==> config.mk <==
export PLATFORM = ihp-sg13g2
export DESIGN_NAME = imm_gen_pipe
export DESIGN_NICKNAME = d
export VERILOG_FILES = /design/src/rtl/imm_gen_pipe.sv
export SDC_FILE = /design/constraint.sdc
export NUM_CORES = 1
export LEC_CHECK = 0
export BUFFER_PORTS_ARGS = -buffer_cell sg13g2_buf_2
export CAP_MARGIN = 10
export CORE_ASPECT_RATIO = 1.2
export CORE_UTILIZATION = 50
export DETAILED_ROUTE_END_ITERATION = 10
export PLACE_DENSITY = 0.84
export SYNTH_ARGS = -nofsm -noshare
export SYNTH_HDL_FRONTEND = slang
export SYNTH_SLANG_ARGS = --single-unit
==> constraint.sdc <==
create_clock -name clk_i -period 4 [get_ports clk_i]
set_clock_uncertainty 0.2 [all_clocks]
set_input_delay 0.6 -clock clk_i [delete_from_list [all_inputs] [get_ports clk_i]]
set_output_delay 0.6 -clock clk_i [all_outputs]
set_load 0.02 [all_outputs]
==> src/rtl/imm_gen_pipe.sv <==
// imm_gen_pipe: registered RV32I/RV64I immediate decoder behind a valid/ready stage with a 1-entry skid buffer
// Ports: clk_i/rst_i (async, active-low) clock and reset; flush_i squashes every held entry;
//        in_valid_i/in_ready_o/inst_i/pc_i form the input beat; out_valid_o/out_ready_i handshake
//        the result imm_o/fmt_o/illegal_o/pc_o.
module imm_gen_pipe #(
  parameter int XLEN    = 32,
  parameter bit SKID_EN = 1
) (
  input  logic            clk_i,
  input  logic            rst_i,
  input  logic            flush_i,
  input  logic            in_valid_i,
  output logic            in_ready_o,
  input  logic [31:0]     inst_i,
  input  logic [XLEN-1:0] pc_i,
  output logic            out_valid_o,
  input  logic            out_ready_i,
  output logic [XLEN-1:0] imm_o,
  output logic [2:0]      fmt_o,
  output logic            illegal_o,
  output logic [XLEN-1:0] pc_o
);
  typedef enum logic [1:0] {EMPTY, ONE, FULL} state_t;
  state_t state, state_nxt;
  logic in_xfer, drain, load_in, load_from_skid, load_skid;
  logic [XLEN-1:0] imm_i, imm_s, imm_b, imm_u, imm_j, imm_sh, dec_imm, skid_imm, skid_pc;
  logic [2:0] dec_fmt, skid_fmt;
  logic skid_ill;
  assign imm_i  = XLEN'($signed(inst_i[31:20]));
  assign imm_s  = XLEN'($signed({inst_i[31:25], inst_i[11:7]}));
  assign imm_b  = XLEN'($signed({inst_i[31], inst_i[7], inst_i[30:25], inst_i[11:8], 1'b0}));
  assign imm_u  = XLEN'($signed({inst_i[31:12], 12'b0}));
  assign imm_j  = XLEN'($signed({inst_i[31], inst_i[19:12], inst_i[20], inst_i[30:21], 1'b0}));
  // funct7 sits above the shift amount and must never leak into it
  assign imm_sh = (XLEN == 64) ? XLEN'(inst_i[25:20]) : XLEN'(inst_i[24:20]);
  always_comb begin
    dec_imm = '0;
    dec_fmt = 3'd7;
    case (inst_i[6:0])
      7'b0000011, 7'b1100111, 7'b1110011: begin dec_fmt = 3'd1; dec_imm = imm_i; end
      // funct3 001/101 (slli/srli/srai) share low bits 01
      7'b0010011: begin
        dec_fmt = (inst_i[13:12] == 2'b01) ? 3'd6 : 3'd1;
        dec_imm = (inst_i[13:12] == 2'b01) ? imm_sh : imm_i;
      end
      7'b0100011: begin dec_fmt = 3'd2; dec_imm = imm_s; end
      7'b1100011: begin dec_fmt = 3'd3; dec_imm = imm_b; end
      7'b0110111, 7'b0010111: begin dec_fmt = 3'd4; dec_imm = imm_u; end
      7'b1101111: begin dec_fmt = 3'd5; dec_imm = imm_j; end
      7'b0110011: dec_fmt = 3'd0;
      default: ;
    endcase
  end
  assign out_valid_o = state != EMPTY;
  // without the skid the ready path is combinational and FULL is never reached
  assign in_ready_o  = SKID_EN ? state != FULL : (state == EMPTY || out_ready_i);
  assign in_xfer     = in_valid_i && in_ready_o;
  assign drain       = out_valid_o && out_ready_i;
  assign load_in        = !flush_i && in_xfer && (state == EMPTY || drain);
  assign load_from_skid = !flush_i && state == FULL && drain;
  assign load_skid      = !flush_i && in_xfer && state == ONE && !drain;
  always_comb begin
    state_nxt = flush_i ? EMPTY :
                state == EMPTY ? (in_xfer ? ONE : EMPTY) :
                state == ONE   ? ((drain && !in_xfer) ? EMPTY : (!drain && in_xfer) ? FULL : ONE) :
                (drain ? ONE : FULL);
  end
  always_ff @(posedge clk_i or negedge rst_i)
    if (!rst_i) state <= EMPTY;
    else state <= state_nxt;
  always_ff @(posedge clk_i or negedge rst_i) begin
    if (!rst_i) begin
      imm_o     <= '0;
      fmt_o     <= '0;
      illegal_o <= 1'b0;
      pc_o      <= '0;
      skid_imm  <= '0;
      skid_fmt  <= '0;
      skid_ill  <= 1'b0;
      skid_pc   <= '0;
    end else begin
      if (load_in) begin
        imm_o     <= dec_imm;
        fmt_o     <= dec_fmt;
        illegal_o <= dec_fmt == 3'd7;
        pc_o      <= pc_i;
      end else if (load_from_skid) begin
        imm_o     <= skid_imm;
        fmt_o     <= skid_fmt;
        illegal_o <= skid_ill;
        pc_o      <= skid_pc;
      end
      if (load_skid) begin
        skid_imm <= dec_imm;
        skid_fmt <= dec_fmt;
        skid_ill <= dec_fmt == 3'd7;
        skid_pc  <= pc_i;
      end
    end
  end
endmodule

==> metrics.yaml, run 1 <==
grt:
  grt_pass1_wl_mm: 38.25
  grt_pass1_vias: 5562
  grt_use_metal2_pct: 24.85
  grt_busiest_layer: "Metal2"
  metal4_usage_pct: 0.4129
  grtUsageTotal_pct: 9.502
  use_metal3_pct: 14.21
  grt_antenna_before_repair: 0
  grt_overflow: 0
  grt_max_degree: 17
cells_and_area:
  final-instance-count-excl-fill: 815
  diodes: 0
  nNetsFinal: 876
  drive_gt1_share_pct: 25.40
  syn2layout_area_growth_pct: 23.88
  fillers: 1024
critical_path:
  crit_type: "in2reg"
  arrival_ns: 2.02
  cp_max_fo: 8
  end_kind: "flip-flop"
  startpoint_type: "input port"
  required_ns: 4.05
routing:
  vias_per_cell: 6.546
  dr.pass1.iters: 5
  vias: 5335
  drt-wirelength-per-cell_um: 30.41
  totalWireLength_mm: 24.78
  drt-initial-drc-count: 312
  antenna_left: 0
  post-route-drc-count: 0
placement:
  place.gp.congestion: 0.5436
  hpwl_mm: 18.54
  dp_cells: 756
  dpl_worst_slack_ns: 1.675
  io_buffers: 138
logic_synthesis:
  synth_fp_nets: 670
  synth.top_cells.by_area: "dfrbpq_1 (59%), nand2_1 (7.2%), mux2_1 (7.1%), a22oi_1 (6.7%), o21ai_1 (2.4%)"
  syn_avg_cell_area_sq_um: 19.15
  yosysTopAreaCell: "dfrbpq_1"
  ys_seq_elements: 138
  synthCells: 601
  ys_seq_area_share_pct: 58.76
  synth_top_flop_cell: "dfrbpq_1"
  synth_top_area_share_pct: 58.76
  synthesis.area_sq_mm: 0.01151
  ys_types: 32
  ys_warn_count: 1
power:
  ir_worst_vdd_mv: 3.156
  leakage_nw: 631.2
  powerDensity_mw_per_mm2: 298.9
floorplan:
  ioPinCount: 139
  n_tap_cell: 0
  placement_rows: 43
  die_area_sq_mm: 0.03491
  die_h_um: 201.2
  initial_core_util_pct: 51.40
  core_area_sq_mm: 0.02239
  die_x_um: 173.5
clock_tree:
  cts_hold_buf: 0
  cts_resized: 0
  cts.htree.levels: 5
  insertion_delay_ns: 0.36
  path_clk_slew_ns: 0.02
  cts_buffer_depth: 3
  cts_setup_buffers: 0
  clock-sinks: 138
  cts_root_buffer: "buf_8"
  cts_tree: "done"
  numCtsBuffers: 49
sta:
  finalCritPeriodShare_pct: 49.31
  max_slew_margin_pct: 81.62
  layout_setup_ws_ns: 2.027
  slew_violations: 0
  fin_tns_setup_ns: 0
  period_needed_ns: 1.973
  setup_viol: 0
  hold_viol: 0
  tightestPinTransition_ns: 0.4610
  fmax_ghz: 0.5070
  rsz0062_at_grt: "no"
  drv_fanout: 1
flow_run:
  drv_cap: 0
outcome:
  violations: "max-fanout violations"
  status: "complete, but fails checks"
hold_path:
  min_path_type: "reg2reg"
==> placed cells by master (no fill, tap or decap), types with 12 or more instances in the layout <==
cell and count:
nand2_2 12, buf_2 138, mux2_1 45, inv_1 35
buf_8 33, buf_1 67, o21ai_1 31, a22oi_1 71
buf_16 16, nand3_1 23, dfrbpq_1 138, a21oi_1 14
nand2_1 114
==> cell families after synthesis <==
logic type / share of synthesized area [%]
compound gates: 12.50
mux: 7.096
buf+inv: 5.945
simple gates: 15.71
flops: 58.76
==> report_power, final <==
part           internal, W  switching (W)
registers          0.00214      0.0000756
logic             0.000158       0.000199
clock network      0.00119       0.000496
total              0.00349       0.000771
==> per-stage QoR <==
step,cell area [sq um],utilization [%],hold slack [ns],power [W]
2_1_floorplan,11510,-,0.06225,0.002411
3_3_place_gp,12700,56.71,0.07314,0.002557
3_5_place_dp,12700,56.71,0.07902,0.002579
4_1_cts,14260,63.67,0.08689,0.004270
5_1_grt,14260,63.67,0.1017,0.004379
6_report,14260,63.67,0.08482,0.004262
==> path summary, 6_finish.rpt <==
path	startpoint	endpoint	slack [ns]	cells past startpoint
worst max-delay path	out_ready_i	imm_o[8]	2.03	10
worst max register to register	state[0]	imm_o[8]	2.09	9
max in group asynchronous	rst_i	skid_imm[25]	2.33	5
worst min-delay path	pc_o[23]	pc_o[23]	0.08	2
min in group asynchronous	rst_i	skid_pc[20]	0.28	1
worst min register to register	pc_o[23]	pc_o[23]	0.08	2
==> Yosys cell counts, types with 4 or more instances <==
master and instances:
a21o_1 9, o21ai_1 31, a22oi_1 71, buf_4 11, nor2_1 10, a221oi_1 9, buf_8 4, nand2_1 114
a21oi_1 14, nand2_2 12, nand2b_1 6, dfrbpq_1 138, mux2_1 45, buf_2 22, nor3_1 5, buf_1 13
and3_1 9, and2_1 4, inv_1 25, nand3_1 23
==> routing by layer <==
| layer | vias to the layer above | routed length (um) |
|---|---|---|
| Metal1 | 2662 | - |
| Metal2 | 2505 | 12980 |
| Metal3 | 166 | 10800 |
| Metal4 | 2 | 991 |
| Metal5 | - | 9 |
==> worst max-delay path, stage by stage <==
cell and delay [ns]:
buf_2 0.09, inv_1 0.08, or3_1 0.18, buf_1 0.18, buf_1 0.22, buf_1 0.22, buf_1 0.17, nand3_1 0.11
o21ai_1 0.06, a21o_1 0.10
==> flip-flops by register name, summed over array words and instances (netlist names) <==
name and count:
state 2, skid_imm 32, skid_fmt 3, skid_pc 32, imm_o 32, fmt_o 3, skid_ill 1, illegal_o 1
pc_o 32
==> area by class of cell <==
cell class,instances,area [sq um],area share [%]
clock buffer,49,1504,10.55
clock inverter,10,54.43,0.3818
inverter,25,136.1,0.9544
multi-input combinational,388,4064,28.51
sequential,138,6760,47.42
timing repair buffer,205,1738,12.19
No activity file was read; power rests on OpenSTA's default activity.
==> run 2: changes to the inputs <==
==> constraint.sdc (replaced) <==
create_clock -name clk_i -period 1.9 [get_ports clk_i]
set_clock_uncertainty 0.2 [all_clocks]
set_input_delay 0.285 -clock clk_i [delete_from_list [all_inputs] [get_ports clk_i]]
set_output_delay 0.285 -clock clk_i [all_outputs]
set_load 0.02 [all_outputs]
==> metrics.yaml, run 2 (synthesis gave the netlist of run 1 again) <==
grt:
  grt_overflow: 0
  grt_max_degree: 17
  grtUsageTotal_pct: 10.59
  grt_antenna_before_repair: 0
  grt_pass1_vias: 5910
  grt_pass1_wl_mm: 41.97
outcome:
  status: "complete, but fails checks"
  violations: "max-fanout violations"
sta:
  slew_violations: 0
  finalCritPeriodShare_pct: 95.24
  hold_viol: 0
  max_slew_margin_pct: 88.61
  tightestPinTransition_ns: 0.2855
  rsz0062_at_grt: "no"
  period_needed_ns: 1.810
  fin_tns_setup_ns: 0
  fmax_ghz: 0.5526
  drv_fanout: 1
  setup_viol: 0
cells_and_area:
  fillers: 950
  final_common_cell: "buf_2"
  regArea_sq_mm: 0.006760
  diodes: 0
  fin_area_sq_mm: 0.01536
  syn2layout_area_growth_pct: 33.45
  multi_input_area_sq_mm: 0.004064
  fin_util_pct: 68.59
  drive_gt1_share_pct: 24.77
  nNetsFinal: 949
  final_cell_mix: "buf_2 (147), dfrbpq_1 (138), nand2_1 (114)"
routing:
  top_layer_used: "Metal5"
  vias_per_cell: 6.581
  dr_wl_metal4_mm: 1.443
  vias: 5844
  wl_metal2_mm: 15.02
  drt-initial-drc-count: 569
  route.metal3.wl_mm: 11.15
  post-route-drc-count: 0
  totalWireLength_mm: 27.63
  antenna_left: 0
  dr.pass1.iters: 5
  drt-wirelength-per-cell_um: 31.12
placement:
  place.gp.congestion: 0.5404
  place_area_sq_mm: 0.01290
  hpwl_mm: 18.85
  io_buffers: 138
hold_path:
  hp-start: "inst_i[8]"
  min_path_type: "in2reg"
power:
  leakage_nw: 586.7
  ir_worst_vdd_mv: 8.153
  powerDensity_mw_per_mm2: 594.4
clock_tree:
  numCtsBuffers: 49
  cts_buffer_depth: 3
  cts.htree.levels: 5
  path_clk_slew_ns: 0.02
  clock-sinks: 138
  cts_root_buffer: "buf_8"
  cts_tree: "done"
  insertion_delay_ns: 0.38
  cts_resized: 0
critical_path:
  startpoint_type: "input port"
  startpoint: "flush_i"
  required_ns: 1.94
  end_kind: "flip-flop"
  cp_max_fo: 8
  rr_startpoint: "state[1]"
  crit_type: "in2reg"
  arrival_ns: 1.85
flow_run:
  drv_cap: 0
floorplan:
  n_tap_cell: 0
  ioPinCount: 139
  initial_core_util_pct: 51.40
  die_x_um: 173.5
  placement_rows: 43
  die_area_sq_mm: 0.03491
  core_area_sq_mm: 0.02239
  die_h_um: 201.2
[run 2: path summary, 6_finish.rpt]
path                       slack (ns)           end  cells past startpoint
setup / recovery                 0.09  skid_imm[28]                      9
hold / removal                   0.04   skid_imm[1]                      3
setup reg to reg                 0.22      pc_o[29]                      7
hold reg to reg                  0.08   skid_imm[9]                      2
max in group asynchronous        0.96   skid_imm[3]                      3
min in group asynchronous        0.09   skid_pc[12]                      2
[run 2: layout make-up]
| type | instances | share of cell area [%] |
|---|---|---|
| multi-input combinational | 388 | 26.46 |
| clock inverter | 10 | 0.3544 |
| timing repair buffer | 278 | 18.49 |
| inverter | 25 | 0.8860 |
| clock buffer | 49 | 9.793 |
| sequential | 138 | 44.02 |
[run 2: timing repair]
item	4_1_cts	5_1_grt
hold buffers	55	0
endpoints found under the hold margin	116	0
setup endpoints to repair	0	0
setup buffers	0	0
[run 2: power breakdown]
part           total (W)  internal, W  switching [W]
sequential       0.00467      0.00451       0.000166
combinational   0.000858     0.000402       0.000456
clock            0.00360      0.00251        0.00109
total            0.00913      0.00742        0.00171
[run 2: layer usage]
metal	global-route usage, %	vias up
Metal5	0	-
Metal4	0.7991	4
Metal3	14.48	261
Metal2	29.21	2778
Metal1	-	2801
[run 2: worst max-delay path: stages]
cell and delay [ns]:
dlygate4sd3_1 0.36, buf_2 0.10, nand2b_1 0.15, or4_1 0.23, buf_1 0.15, buf_1 0.18, buf_1 0.17, a22oi_1 0.15
nand2_2 0.07
[run 2: stage by stage]
stage | hold slack [ns] | cells | setup slack, ns | total power [W]
6_report | 0.03615 | 888 | 0.09049 | 0.009129
3_5_place_dp | 0.07605 | 774 | 0.1633 | 0.005440
4_1_cts | 0.01409 | 888 | 0.1373 | 0.009096
3_3_place_gp | 0.07154 | 774 | 0.1997 | 0.005393
2_1_floorplan | 0.06225 | 601 | 0.5060 | 0.005076
5_1_grt | 0.006629 | 888 | 0.04135 | 0.009361
